## config.mk

```make
export PLATFORM = ihp-sg13g2
export DESIGN_NAME = pu_select_flat
export DESIGN_NICKNAME = d
export VERILOG_FILES = /design/src/rtl/pu_select_if.sv /design/src/rtl/pu_select.sv /design/src/flat_wrapper.sv
export SDC_FILE = /design/constraint.sdc
export NUM_CORES = 1
export LEC_CHECK = 0
export BUFFER_PORTS_ARGS = -buffer_cell sg13g2_buf_4
export CAP_MARGIN = 10
export CORE_AREA = 20 20 137 187
export CTS_CLUSTER_DIAMETER = 200
export CTS_CLUSTER_SIZE = 5
export DETAILED_ROUTE_END_ITERATION = 7
export DIE_AREA = 0 0 157 207
export PLACE_DENSITY_LB_ADDON = 0.2
export SETUP_SLACK_MARGIN = 0.2
export SKIP_CTS_REPAIR_TIMING = 1
export SYNTH_ARGS = -nofsm -noshare
export SYNTH_HDL_FRONTEND = slang
export SYNTH_SLANG_ARGS = --single-unit
export TNS_END_PERCENT = 50
```

## constraint.sdc

```tcl
create_clock -name clk -period 2.48 [get_ports clk]
set_input_delay 0.248 -clock clk [delete_from_list [all_inputs] [get_ports clk]]
set_output_delay 0.248 -clock clk [all_outputs]
set_load 0.01 [all_outputs]
```

## src/rtl/pu_select_if.sv

```systemverilog
// Bus bundle for the conditional-select PU: write/enable strobes, argument
// word with attributes, mode select, and the registered result lanes.
interface pu_select_if #(
    parameter int DATA_WIDTH = 32,
    parameter int ATTR_WIDTH = 4,
    parameter int SEL_WIDTH  = 3
) ();
    logic                  wr;
    logic                  oe;
    logic [DATA_WIDTH-1:0] data_in;
    logic [ATTR_WIDTH-1:0] attr_in;
    logic [SEL_WIDTH-1:0]  op_sel;
    logic [DATA_WIDTH-1:0] data_out;
    logic [ATTR_WIDTH-1:0] attr_out;

    modport master (
        output wr, oe, data_in, attr_in, op_sel,
        input  data_out, attr_out
    );

    modport slave (
        input  wr, oe, data_in, attr_in, op_sel,
        output data_out, attr_out
    );
endinterface

```

## src/rtl/pu_select.sv

```systemverilog
// Conditional-select PU: gathers condition, A and B over three bus writes,
// then yields cond ? A : B (or the inverse) with invalid-flag propagation.
module pu_select #(
    parameter int DATA_WIDTH = 32,
    parameter int ATTR_WIDTH = 4,
    parameter int SEL_WIDTH  = 3
) (
    input  logic          clk,
    input  logic          rst,
    pu_select_if.slave    bus
);

    typedef enum logic [1:0] {
        WAIT_COND = 2'd0,
        WAIT_A    = 2'd1,
        WAIT_B    = 2'd2,
        COMPUTE   = 2'd3
    } state_t;

    localparam logic [SEL_WIDTH-1:0] MODE_SELN = SEL_WIDTH'(1);

    // Any nonzero word counts as true, including all-ones.
    function automatic logic word_is_true(input logic [DATA_WIDTH-1:0] w);
        return (w != {DATA_WIDTH{1'b0}});
    endfunction

    state_t                state_q, state_d;
    logic                  cond_true_q, cond_true_d;
    logic                  cond_inv_q, cond_inv_d;
    logic                  mode_inv_q, mode_inv_d;
    logic [DATA_WIDTH-1:0] a_q, a_d;
    logic [ATTR_WIDTH-1:0] a_attr_q, a_attr_d;
    logic [DATA_WIDTH-1:0] b_q, b_d;
    logic [ATTR_WIDTH-1:0] b_attr_q, b_attr_d;
    logic [DATA_WIDTH-1:0] result_q, result_d;
    logic [ATTR_WIDTH-1:0] result_attr_q, result_attr_d;
    logic [DATA_WIDTH-1:0] data_out_q, data_out_d;
    logic [ATTR_WIDTH-1:0] attr_out_q, attr_out_d;

    logic                  load_cond_s;
    logic                  load_a_s;
    logic                  load_b_s;
    logic                  load_result_s;

    // State and datapath registers with synchronous reset.
    always_ff @(posedge clk) begin
        if (rst) begin
            state_q       <= WAIT_COND;
            cond_true_q   <= 1'b0;
            cond_inv_q    <= 1'b0;
            mode_inv_q    <= 1'b0;
            a_q           <= {DATA_WIDTH{1'b0}};
            a_attr_q      <= {ATTR_WIDTH{1'b0}};
            b_q           <= {DATA_WIDTH{1'b0}};
            b_attr_q      <= {ATTR_WIDTH{1'b0}};
            result_q      <= {DATA_WIDTH{1'b0}};
            result_attr_q <= {ATTR_WIDTH{1'b0}};
            data_out_q    <= {DATA_WIDTH{1'b0}};
            attr_out_q    <= {ATTR_WIDTH{1'b0}};
        end else begin
            state_q       <= state_d;
            cond_true_q   <= cond_true_d;
            cond_inv_q    <= cond_inv_d;
            mode_inv_q    <= mode_inv_d;
            a_q           <= a_d;
            a_attr_q      <= a_attr_d;
            b_q           <= b_d;
            b_attr_q      <= b_attr_d;
            result_q      <= result_d;
            result_attr_q <= result_attr_d;
            data_out_q    <= data_out_d;
            attr_out_q    <= attr_out_d;
        end
    end

    // Next-state logic; a write during COMPUTE starts the next sequence at once.
    always_comb begin
        state_d = state_q;
        case (state_q)
            WAIT_COND: begin
                if (bus.wr) begin
                    state_d = WAIT_A;
                end else begin
                    state_d = WAIT_COND;
                end
            end
            WAIT_A: begin
                if (bus.wr) begin
                    state_d = WAIT_B;
                end else begin
                    state_d = WAIT_A;
                end
            end
            WAIT_B: begin
                if (bus.wr) begin
                    state_d = COMPUTE;
                end else begin
                    state_d = WAIT_B;
                end
            end
            COMPUTE: begin
                if (bus.wr) begin
                    state_d = WAIT_A;
                end else begin
                    state_d = WAIT_COND;
                end
            end
            default: begin
                state_d = WAIT_COND;
            end
        endcase
    end

    // Per-state load strobes for the argument and result registers.
    always_comb begin
        load_cond_s   = 1'b0;
        load_a_s      = 1'b0;
        load_b_s      = 1'b0;
        load_result_s = 1'b0;
        case (state_q)
            WAIT_COND: load_cond_s = bus.wr;
            WAIT_A:    load_a_s    = bus.wr;
            WAIT_B:    load_b_s    = bus.wr;
            COMPUTE: begin
                load_result_s = 1'b1;
                load_cond_s   = bus.wr;
            end
            default: begin
                load_cond_s   = 1'b0;
                load_a_s      = 1'b0;
                load_b_s      = 1'b0;
                load_result_s = 1'b0;
            end
        endcase
    end

    // Argument capture; op_sel matters only alongside the condition word.
    always_comb begin
        cond_true_d = cond_true_q;
        cond_inv_d  = cond_inv_q;
        mode_inv_d  = mode_inv_q;
        a_d         = a_q;
        a_attr_d    = a_attr_q;
        b_d         = b_q;
        b_attr_d    = b_attr_q;
        if (load_cond_s) begin
            cond_true_d = word_is_true(bus.data_in);
            cond_inv_d  = bus.attr_in[0];
            mode_inv_d  = (bus.op_sel == MODE_SELN);
        end else begin
            cond_true_d = cond_true_q;
        end
        if (load_a_s) begin
            a_d      = bus.data_in;
            a_attr_d = bus.attr_in;
        end else begin
            a_d      = a_q;
        end
        if (load_b_s) begin
            b_d      = bus.data_in;
            b_attr_d = bus.attr_in;
        end else begin
            b_d      = b_q;
        end
    end

    // Select from the registered operands; an invalid condition taints the result.
    always_comb begin
        result_d      = result_q;
        result_attr_d = result_attr_q;
        if (load_result_s) begin
            if (cond_true_q ^ mode_inv_q) begin
                result_d      = a_q;
                result_attr_d = a_attr_q;
            end else begin
                result_d      = b_q;
                result_attr_d = b_attr_q;
            end
            result_attr_d[0] = result_attr_d[0] | cond_inv_q;
        end else begin
            result_d      = result_q;
            result_attr_d = result_attr_q;
        end
    end

    // Output lanes are zero whenever the enable was low at the sampling edge.
    always_comb begin
        data_out_d = {DATA_WIDTH{1'b0}};
        attr_out_d = {ATTR_WIDTH{1'b0}};
        if (bus.oe) begin
            data_out_d = result_q;
            attr_out_d = result_attr_q;
        end else begin
            data_out_d = {DATA_WIDTH{1'b0}};
            attr_out_d = {ATTR_WIDTH{1'b0}};
        end
    end

    assign bus.data_out = data_out_q;
    assign bus.attr_out = attr_out_q;

endmodule
```

## src/flat_wrapper.sv

```systemverilog
// flat-port wrapper written by rule: the top's interface ports become plain ports
module pu_select_flat 
#(
    parameter int DATA_WIDTH = 32,
    parameter int ATTR_WIDTH = 4,
    parameter int SEL_WIDTH  = 3
)
  (clk, rst, bus_wr, bus_oe, bus_data_in, bus_attr_in, bus_op_sel, bus_data_out, bus_attr_out);
  pu_select_if #(.DATA_WIDTH(DATA_WIDTH), .ATTR_WIDTH(ATTR_WIDTH), .SEL_WIDTH(SEL_WIDTH)) bus_i ();
  input  logic clk;
  input  logic rst;
  input wire logic [$bits(bus_i.wr)-1:0] bus_wr;
  input wire logic [$bits(bus_i.oe)-1:0] bus_oe;
  input wire logic [$bits(bus_i.data_in)-1:0] bus_data_in;
  input wire logic [$bits(bus_i.attr_in)-1:0] bus_attr_in;
  input wire logic [$bits(bus_i.op_sel)-1:0] bus_op_sel;
  output wire logic [$bits(bus_i.data_out)-1:0] bus_data_out;
  output wire logic [$bits(bus_i.attr_out)-1:0] bus_attr_out;
  assign bus_i.wr = bus_wr;
  assign bus_i.oe = bus_oe;
  assign bus_i.data_in = bus_data_in;
  assign bus_i.attr_in = bus_attr_in;
  assign bus_i.op_sel = bus_op_sel;
  assign bus_data_out = bus_i.data_out;
  assign bus_attr_out = bus_i.attr_out;
  pu_select #(.DATA_WIDTH(DATA_WIDTH), .ATTR_WIDTH(ATTR_WIDTH), .SEL_WIDTH(SEL_WIDTH)) u_core (.clk(clk), .rst(rst), .bus(bus_i));
endmodule
```

# Word-level counts from Yosys, hierarchy flattened
# Cells that the tools add are included.
# totals
reg_bits	149
input_bits	43
# classes
reduce_logical	4
mux	11
n_eq_ne	4
bitwise_logic	3
# op_table
cell	count
$mux W32	1
$reduce_bool A32 Y1	1
$mux W4	2
$mux W1	6
$pmux W2 S3	1
$eq A2 B2 Y1 const B	2
$reduce_or A2 Y1	2
$eq A3 B1 Y1 const B	1
$eq A2 B1 Y1 const B	1
$logic_not A2 Y1	1
$mux W2	1
$not A1 Y1	1
$or A1 B1 Y1	1
$xor A1 B1 Y1	1

# Depth between registers and ports, before layout
# Gate-level depths: netlist of the first run.
# logic_depth
depth_word	4
depth_mapped	6
ltp_nobuf	4

# Worst setup path after synthesis of the first run
# OpenSTA, ideal clock, no wires.
# synth_path
path_type	reg2reg
from	reg u_core.state_q[1]
to	reg u_core.cond_inv_q
slack_ns	1.538
arrival_time_ns	0.820
synth_period_minus_slack_ns	0.942
setup_time_ns	0.122
n_path_buf	1
path_stages_with_launch	6
cell_sequence	dfrbpq_1 -> and2_2 -> buf_8 -> o21ai_1 -> mux2_1 -> nor2b_2
# synth_via
elab_chain_len	3
elab_cells_between_ends	4
classes_between	eq/ne (1); mux (1); reduce/logical (2)
# synth_rtl
item	line	text
start: declaration	pu_select.sv:27	state_t state_q, state_d;
start signal: assignment	pu_select.sv:61	state_q <= state_d;
$eq A2 B2 Y1 / $logic_not A2 Y1 (equally long branches)	pu_select.sv:120	case (state_q)
$reduce_or A2 Y1 (no line) *	-	
$mux W1 *	pu_select.sv:120	
end signal: assignment	pu_select.sv:63	cond_inv_q <= cond_inv_d;
end: declaration	pu_select.sv:29	logic cond_inv_q, cond_inv_d;
# Every way passes the cells marked *; elsewhere a longest branch is shown, timed or not.
# A chain may end at the register's enable or synchronous reset.

# Worst setup path in the final report of the first run
# layout_path
from	reg u_core.cond_true_q
to	reg u_core.result_q[0]
# layout_via
elab_chain_len	2
# layout_rtl
item	line	text
start: declaration	pu_select.sv:28	logic cond_true_q, cond_true_d;
start signal: assignment	pu_select.sv:62	cond_true_q <= cond_true_d;
$xor A1 B1 Y1	pu_select.sv:172	if (cond_true_q ^ mode_inv_q) begin
$mux W32	pu_select.sv:172	
end signal: assignment	pu_select.sv:56	result_q <= {DATA_WIDTH{1'b0}};
end signal: assignment	pu_select.sv:69	result_q <= result_d;
end: declaration	pu_select.sv:35	logic [DATA_WIDTH-1:0] result_q, result_d;
# No other way between the ends.

==> results of run 1 <==
## power by group
group          total (W)  internal, W  switching, W
clock            0.00274      0.00192      0.000818
combinational   0.000281     0.000122      0.000159
sequential       0.00337      0.00334     0.0000238
total            0.00639      0.00539       0.00100
## final timing paths
| kind | start | end | slack [ns] |
|---|---|---|---|
| worst min-delay path | rst | u_core.cond_inv_q | 0.03 |
| worst max-delay path | u_core.cond_true_q | u_core.result_q[0] | 1.04 |
| worst min register to register | u_core.result_attr_q[1] | u_core.bus.attr_out[1] | 0.27 |
| worst max register to register | u_core.cond_true_q | u_core.result_q[0] | 1.04 |
## routing by layer
layer	track usage, %	up-vias	part of all wire [%]
Metal5	0	-	0.051
Metal2	26.0	2245	59
Metal1	-	2618	-
Metal3	12.5	133	38
Metal4	0.281	5	3.6
## metrics by stage
step	area [sq um]	utilization [%]	hold slack [ns]	power, W	setup slack (ns)
floorplan	12700	-	0.255	0.00358	1.54
global placement	13800	72.9	0.261	0.00365	1.09
detailed placement	13800	72.9	0.263	0.00366	1.05
CTS	15400	81.1	0.0131	0.00640	1.05
global route	15400	81.1	0.00604	0.00655	0.956
finish	15400	81.1	0.0330	0.00639	1.04
## layout by cell type (no fill, tap or decap), types with 3 or more instances in the layout
cell type / synthesis / routed
buf_4: 5 / 78
mux2_1: 37 / 37
tiehi: 1 / 149
buf_16: 0 / 16
nand2_1: 148 / 148
a21oi_1: 73 / 73
inv_1: 1 / 12
buf_8: 4 / 33
buf_1: 21 / 58
nor3_1: 39 / 39
nor2_1: 75 / 75
dfrbpq_1: 149 / 149
nor4_1: 8 / 8
and2_1: 38 / 38
nor2b_2: 3 / 3
## flip-flops by register name, summed over array words and instances, names as in the netlist, 4 cells and up
register              cells
u_core.a_q               32
u_core.b_q               32
u_core.bus.data_out      32
u_core.result_q          32
u_core.a_attr_q           4
u_core.b_attr_q           4
u_core.bus.attr_out       4
u_core.result_attr_q      4
## logic make-up after synthesis
group,Yosys count,synth area share [%]
xor gates and xnor gates,2,0.249
DFF,149,62.6
buffers and inverters,47,4.03
and+or+nand+nor,317,21.5
muxes,37,5.76
AOI/OAI and AO/OA,74,5.76
other,1,0.0623
## worst max-delay path, stage by stage (launching register included)
cell	delay [ns]
dfrbpq_1	0.19
xnor2_1	0.27
buf_1	0.26
buf_1	0.24
mux2_1	0.22
nor2_1	0.09
nor3_1	0.05
## area by class of cell
class	instances	area share [%]
flip-flops and latches	149	47.5
multi-input cells	430	25.2
repair buffers	136	10.1
clock buffers	49	9.78
tie cells	149	7.03
clock inverters	11	0.389
inverters	1	0.0354
==> results.yml, run 1 <==
placement:
  dp_hpwl_um: 16100
  place.gp.congestion: 0.525
  portBuffers: 78
  dpl.cell_count: 865
route:
  drt-metal2-wl_um: 12600
  wirelength_um: 21500
  ant_nets: 0
  drtIter0Drc: 321
  drc_errors: 0
  wl_per_cell_um: 23.3
  dr.pass1.iters: 4
  wl_metal3_um: 8120
  dr_total_vias: 5001
  wl_metal4_um: 771
  vias_per_cell: 5.41
status:
  run_status: "finished with violations"
  violations: "fanout limit"
cts:
  worstSkewPairLatency_ns: 0.37
  path_clk_slew_ns: 0.02
  cts_made_buffers: 49
  root_buffer: "buf_8"
  h-tree-depth: 5
  cts_sinks: 149
  clk_path_buf_depth: 3
  cts_tree: "built"
cells_and_area:
  syn2layout_area_growth_pct: 32.0
  area.sequential_sq_um: 7300
  multi_input_area_sq_um: 3880
  fillerInstances: 708
  nets: 959
  layout-drive-gt1-share_pct: 14.2
  diodes: 0
  stdcell_count: 925
sta:
  relSlewSlack_pct: 86.7
  fin_tns_setup_ns: 0
  worstMarginPinSlew_ns: 0.333
  finalCritPeriodShare_pct: 58.2
  finalClockSkew_ns: 0.00835
  max_freq_ghz: 0.693
  hold_viol: 0
  setup-violations-final: 0
  layout_min_cycle_time_ns: 1.44
  drv_fanout: 1
  grt_setup_unrepaired: "false"
  drv_slew: 0
synthesis:
  ys_top_cells_by_count: "149 x dfrbpq_1, 148 x nand2_1, 75 x nor2_1"
  synth-seq-cells: 149
  synth_ff_type: "dfrbpq_1"
  yosysMostFrequentCell: "dfrbpq_1"
  netlist_area_sq_um: 11700
  synth_area_leaders: "dfrbpq_1 63%, nand2_1 9.2%, mux2_1 5.8%"
  synth.largest_area_cell: "dfrbpq_1"
  ys_types: 21
  synth_top_area_share_pct: 62.6
  ys_seq_area_share_pct: 62.6
  yosys_warnings: 1
  syn_inst: 627
  avgSynthCellArea_sq_um: 18.6
setup_path:
  crit_arrival_ns: 1.68
  cp_max_fo: 7
  path_class: "flop to flop"
  reg2reg_depth: 6
  start_kind: "flop"
  required_ns: 2.72
  endpoint_kind: "flop"
pwr:
  leakagePower_nw: 340
  vdd_drop_max_v: 0.0137
  p_per_area_nw_per_um2: 415
floorplanning:
  initial_core_util_pct: 61.5
  dieWidth_um: 157
  coreArea_sq_um: 19000
  row_count: 43
  io_pins: 79
  die_h_um: 207
  dieArea_sq_um: 32500
  tap_cells: 0
min_path:
  hp-class: "input pin to flop"
  min_delay_path_depth: 2
global_route:
  grt_use_total_pct: 9.30
  grt.overflow.total: 0
  grt_pass1_vias: 5137
  grt_max_degree: 17
  grt_pass1_wl_um: 34100
  antenna_found_initial: 0
run:
  maxCapViolations: 0
(Power assumes the default switching activity.)
==> run 2: changes to the inputs <==
CORE_AREA = 20 20 142 194   (was 20 20 137 187)
DIE_AREA = 0 0 162 214   (was 0 0 157 207)
clock period = 1.45 ns   (was 2.48 ns; I/O delays follow)
==> run 2 against run 1 <==
Against the previous run:
- the flow still finishes with violations (fanout limit)
- global-route usage down 1.1 points
- critical path depth down 1
- register-to-register slack worse by 0.79 ns
- routed wire length down 2.3%
- core utilization down 3.7 points
- via count down 0.94%
- setup slack worse by 0.79 ns
- die area up 6.7%
- cell count up 3.9%
- clock power up 71%
- critical path type unchanged
- critical endpoint is now u_core.b_q[25]
- first-iteration DRC count down 16%
==> results.yml, run 2 (synthesis results as in run 1) <==
status:
  run_status: "finished with violations"
  violations: "fanout limit"
cells_and_area:
  layout_common_cells: "149 x dfrbpq_1, 149 x tiehi, 147 x nand2_1"
  syn2layout_area_growth_pct: 37.3
  stdcell_count: 961
  nets: 995
  fin_util_pct: 77.4
  layout-drive-gt1-share_pct: 14.6
  fillerInstances: 848
  area.sequential_sq_um: 7300
  multi_input_area_sq_um: 3880
  diodes: 0
setup_path:
  crit_arrival_ns: 1.43
  cp_max_fo: 8
  reg2reg_depth: 5
  rrSetupSlack_ns: 0.25
  r2r_start: "u_core.state_q[1]"
  path_class: "flop to flop"
  start_kind: "flop"
  endpoint_kind: "flop"
  worstReg2RegEnd: "u_core.b_q[25]"
  required_ns: 1.68
route:
  ant_nets: 0
  wl_per_cell_um: 21.9
  drtIter0Drc: 271
  drt-metal2-wl_um: 12700
  dr_total_vias: 4954
  dr.pass1.iters: 4
  vias_per_cell: 5.16
  highest_layer: "Metal5"
  wl_metal4_um: 409
  wl_metal3_um: 7920
  drc_errors: 0
  wirelength_um: 21000
sta:
  layout_min_cycle_time_ns: 1.20
  max_freq_ghz: 0.831
  hold_viol: 0
  setup-violations-final: 0
  setup_ws_ns: 0.247
  worstMarginPinSlew_ns: 0.336
  finalClockSkew_ns: 0.00481
  drv_slew: 0
  grt_setup_unrepaired: "true"
  fin_tns_setup_ns: 0
  finalCritPeriodShare_pct: 83.0
  relSlewSlack_pct: 86.6
  drv_fanout: 1
global_route:
  grt_pass1_vias: 4984
  grt_max_degree: 17
  grt_pass1_wl_um: 32300
  grt.overflow.total: 0
  grt_use_total_pct: 8.16
  antenna_found_initial: 0
cts:
  cts_made_buffers: 49
  cts_tree: "built"
  root_buffer: "buf_8"
  h-tree-depth: 5
  cts_sinks: 149
  worstSkewPairLatency_ns: 0.37
  path_clk_slew_ns: 0.02
  clk_path_buf_depth: 3
pwr:
  leakagePower_nw: 411
  p_per_area_nw_per_um2: 687
  vdd_drop_max_v: 0.0104
run:
  maxCapViolations: 0
min_path:
  holdPathEnd: "u_core.state_q[0]"
  min_delay_path_depth: 3
  min_from: "bus_wr"
  hp-class: "input pin to flop"
floorplanning:
  io_pins: 79
  dieWidth_um: 162
  initial_core_util_pct: 56.4
  row_count: 45
  coreArea_sq_um: 20700
  tap_cells: 0
  dieArea_sq_um: 34700
  die_h_um: 214
placement:
  place.gp.congestion: 0.531
  portBuffers: 78
  dpl.cell_count: 864
  pre_cts_ws_ns: 0.289
  dp_hpwl_um: 15300
run 2: cell types whose count changed in the layout (fill, tap and decap cells not counted):
| cell | delta |
|---|---|
| buf_1 | -9 |
| nand2_2 | +1 |
| nand2_1 | -1 |
| buf_2 | +8 |
| dlygate4sd3_1 | +37 |
run 2: layout make-up:
class	instances	area share, %
repair buffers	172	13.5
inverters	1	0.0340
tie cells	149	6.76
multi-input cells	430	24.3
flip-flops and latches	149	45.6
clock inverters	11	0.374
clock buffers	49	9.40
run 2: metal layers:
layer	track usage (%)	up-vias
Metal3	11.4	93
Metal4	0.0396	4
Metal1	-	2691
Metal5	0	-
Metal2	22.6	2166
run 2: worst max-delay path by stage:
| stage | from | to | slack [ns] |
|---|---|---|---|
| after global routing | u_core.state_q[0] | u_core.a_q[26] | 0.18 |
| final | u_core.state_q[1] | u_core.b_q[25] | 0.25 |
| after global placement | u_core.cond_true_q | u_core.result_attr_q[0] | 0.30 |
| after floorplan | u_core.state_q[1] | u_core.cond_inv_q | 0.51 |
| after detailed placement | u_core.cond_true_q | u_core.result_attr_q[0] | 0.29 |
| after CTS | u_core.state_q[1] | u_core.b_q[2] | 0.27 |
run 2: worst max-delay path, cell delays in order (launching register included):
cell      delay (ns)
dfrbpq_1        0.23
nor2b_2         0.17
and2_1          0.23
buf_1           0.24
nand2_1         0.09
a21oi_1         0.10
run 2: stage by stage:
stage | instance area (sq um) | total power, W | hold WS [ns]
floorplan | 12700 | 0.00612 | 0.251
global placement | 13800 | 0.00625 | 0.261
detailed placement | 13800 | 0.00627 | 0.262
CTS | 15400 | 0.0110 | -0.0612
global route | 16000 | 0.0113 | 0.0152
finish | 16000 | 0.0110 | 0.0173
run 2: where the power goes:
part	switching, W	internal, W
clock network	0.00140	0.00329
logic	0.000280	0.000265
registers	0.0000373	0.00572
==> run 3: changes to the inputs <==
CORE_AREA = 20 20 148 202   (was 20 20 142 194)
DIE_AREA = 0 0 168 222   (was 0 0 162 214)
clock period = 1.1 ns   (was 1.45 ns; I/O delays follow)
==> run 3 against run 2 <==
Against the previous run:
- the run ends with hold timing, fanout limit unresolved
- critical path depth is 4 higher
- routed wire length is 8.1% higher
- combinational power is 68% higher
- die area is 7.6% higher
- clock skew is 0.0049 ns higher
- clock power is 32% higher
- setup slack worse by 0.15 ns
- fmax is 20% higher
- sequential share of layout area is 2.7 points lower
- critical endpoint is now u_core.state_q[1]
==> results.yml, run 3 (synthesis results as in run 1) <==
pwr:
  power_w: 0.0147
  leakagePower_nw: 499
  p_per_area_nw_per_um2: 862
  vdd_drop_max_v: 0.0856
setup_path:
  required_ns: 1.35
  endpoint_kind: "flop"
  path_class: "flop to flop"
  reg2reg_depth: 9
  rrSetupSlack_ns: 0.1
  start_kind: "flop"
  crit_arrival_ns: 1.25
  worstReg2RegEnd: "u_core.state_q[1]"
  r2r_start: "u_core.state_q[1]"
  cp_max_fo: 5
cells_and_area:
  nets: 1023
  diodes: 0
  final_common_cell: "tiehi"
  stdcell_count: 989
  fillerInstances: 939
  layout-drive-gt1-share_pct: 26.9
  post-route-cell-area_sq_um: 17000
  layout_common_cells: "149 x tiehi, 146 x dfrbpq_1, 104 x nand2_1"
  syn2layout_area_growth_pct: 46.1
sta:
  finalClockSkew_ns: 0.00973
  worstMarginPinSlew_ns: 0.290
  drv_fanout: 1
  whs_ns: -0.0648
  grt_setup_unrepaired: "true"
  layout_min_cycle_time_ns: 1.00
  fin_tns_setup_ns: 0
  finalCritPeriodShare_pct: 91.3
  max_freq_ghz: 0.996
  relSlewSlack_pct: 88.4
  hold_viol: 3
  drv_slew: 0
  setup-violations-final: 0
floorplanning:
  initial_core_util_pct: 51.4
  tap_cells: 0
  row_count: 47
  die_h_um: 222
  dieWidth_um: 168
  dieArea_sq_um: 37300
  coreArea_sq_um: 22700
  io_pins: 79
global_route:
  grt_max_degree: 17
  grt_use_total_pct: 7.76
  grt_pass1_wl_um: 32800
  grt_pass1_vias: 5115
  globalRoutemetal4Util_pct: 0
  top_usage_layer: "Metal2"
  metal2_usage_pct: 21.8
  antenna_found_initial: 0
  grt.overflow.total: 0
  grtUsagemetal3_pct: 10.7
min_path:
  min_delay_path_depth: 3
  hp-class: "input pin to flop"
  min_from: "bus_data_in[0]"
  holdPathEnd: "u_core.a_q[0]"
cts:
  clk_path_buf_depth: 3
  worstSkewPairLatency_ns: 0.37
  path_clk_slew_ns: 0.02
  h-tree-depth: 5
  cts_sinks: 149
  cts_tree: "built"
  cts_made_buffers: 49
  root_buffer: "buf_8"
route:
  vias_per_cell: 5.14
  drc_errors: 0
  wirelength_um: 22700
  wl_per_cell_um: 23.0
  dr.pass1.iters: 4
  dr_total_vias: 5087
  ant_nets: 0
  drtIter0Drc: 316
placement:
  dpl_cell_area_sq_um: 14000
  place.gp.congestion: 0.506
  portBuffers: 78
  dpl.cell_count: 876
  dp_hpwl_um: 15800
status:
  run_status: "finished with violations"
  violations: "hold timing, fanout limit"
run:
  maxCapViolations: 0
-- run 3: changes by cell type in the layout (fill, tap and decap cells not counted), moves of 9 or more --
cell	previous run	this run
buf_4	78	87
buf_8	33	45
a21oi_1	73	33
nand2_2	1	44
nand2_1	147	104
a21oi_2	0	40
-- run 3: worst max-delay path, stage by stage (launching register included) --
cell	delay (ns)
dfrbpq_2	0.21
nor2b_2	0.15
buf_1	0.10
buf_1	0.07
buf_1	0.07
buf_1	0.07
buf_1	0.06
buf_1	0.07
nor2_2	0.04
nor2_2	0.04
-- run 3: metal layers --
metal   vias up  wire length [um]
Metal4        0               626
Metal2     2258             13800
Metal1     2748                 -
Metal5        -                 0
Metal3       81              8320
-- run 3: through the flow --
stage | setup slack (ns) | hold WS (ns) | utilization (%)
floorplan | 0.180 | 0.216 | -
global placement | -0.00867 | 0.260 | 61.7
global route | 0.0383 | -0.0654 | 75.1
detailed placement | -0.0110 | 0.261 | 61.7
finish | 0.0958 | -0.0648 | 75.1
CTS | 0.0556 | -0.0985 | 68.6
-- run 3: layout make-up --
type / count / area [sq um] / area share (%)
clock buffer: 49 / 1500 / 8.83
timing repair buffer: 200 / 2760 / 16.2
sequential: 149 / 7300 / 42.9
inverter: 1 / 5.44 / 0.0320
tie: 149 / 1080 / 6.35
clock inverter: 11 / 59.9 / 0.352
multi-input combinational: 430 / 4310 / 25.3
-- run 3: how the worst max path moves through the flow --
| stage | from | to |
|---|---|---|
| detailed placement | bus_data_in[25] | u_core.cond_true_q |
| CTS | u_core.state_q[1] | u_core.b_q[10] |
| finish | u_core.state_q[1] | u_core.state_q[1] |
| global placement | bus_data_in[25] | u_core.cond_true_q |
| global route | u_core.state_q[1] | u_core.state_q[1] |
| floorplan | u_core.state_q[0] | u_core.cond_inv_q |
-- run 3: power by group --
| part | switching (W) | total (W) | internal (W) |
|---|---|---|---|
| Sequential | 0.0000484 | 0.00759 | 0.00754 |
| Combinational | 0.000438 | 0.000916 | 0.000478 |
| Clock | 0.00184 | 0.00618 | 0.00434 |
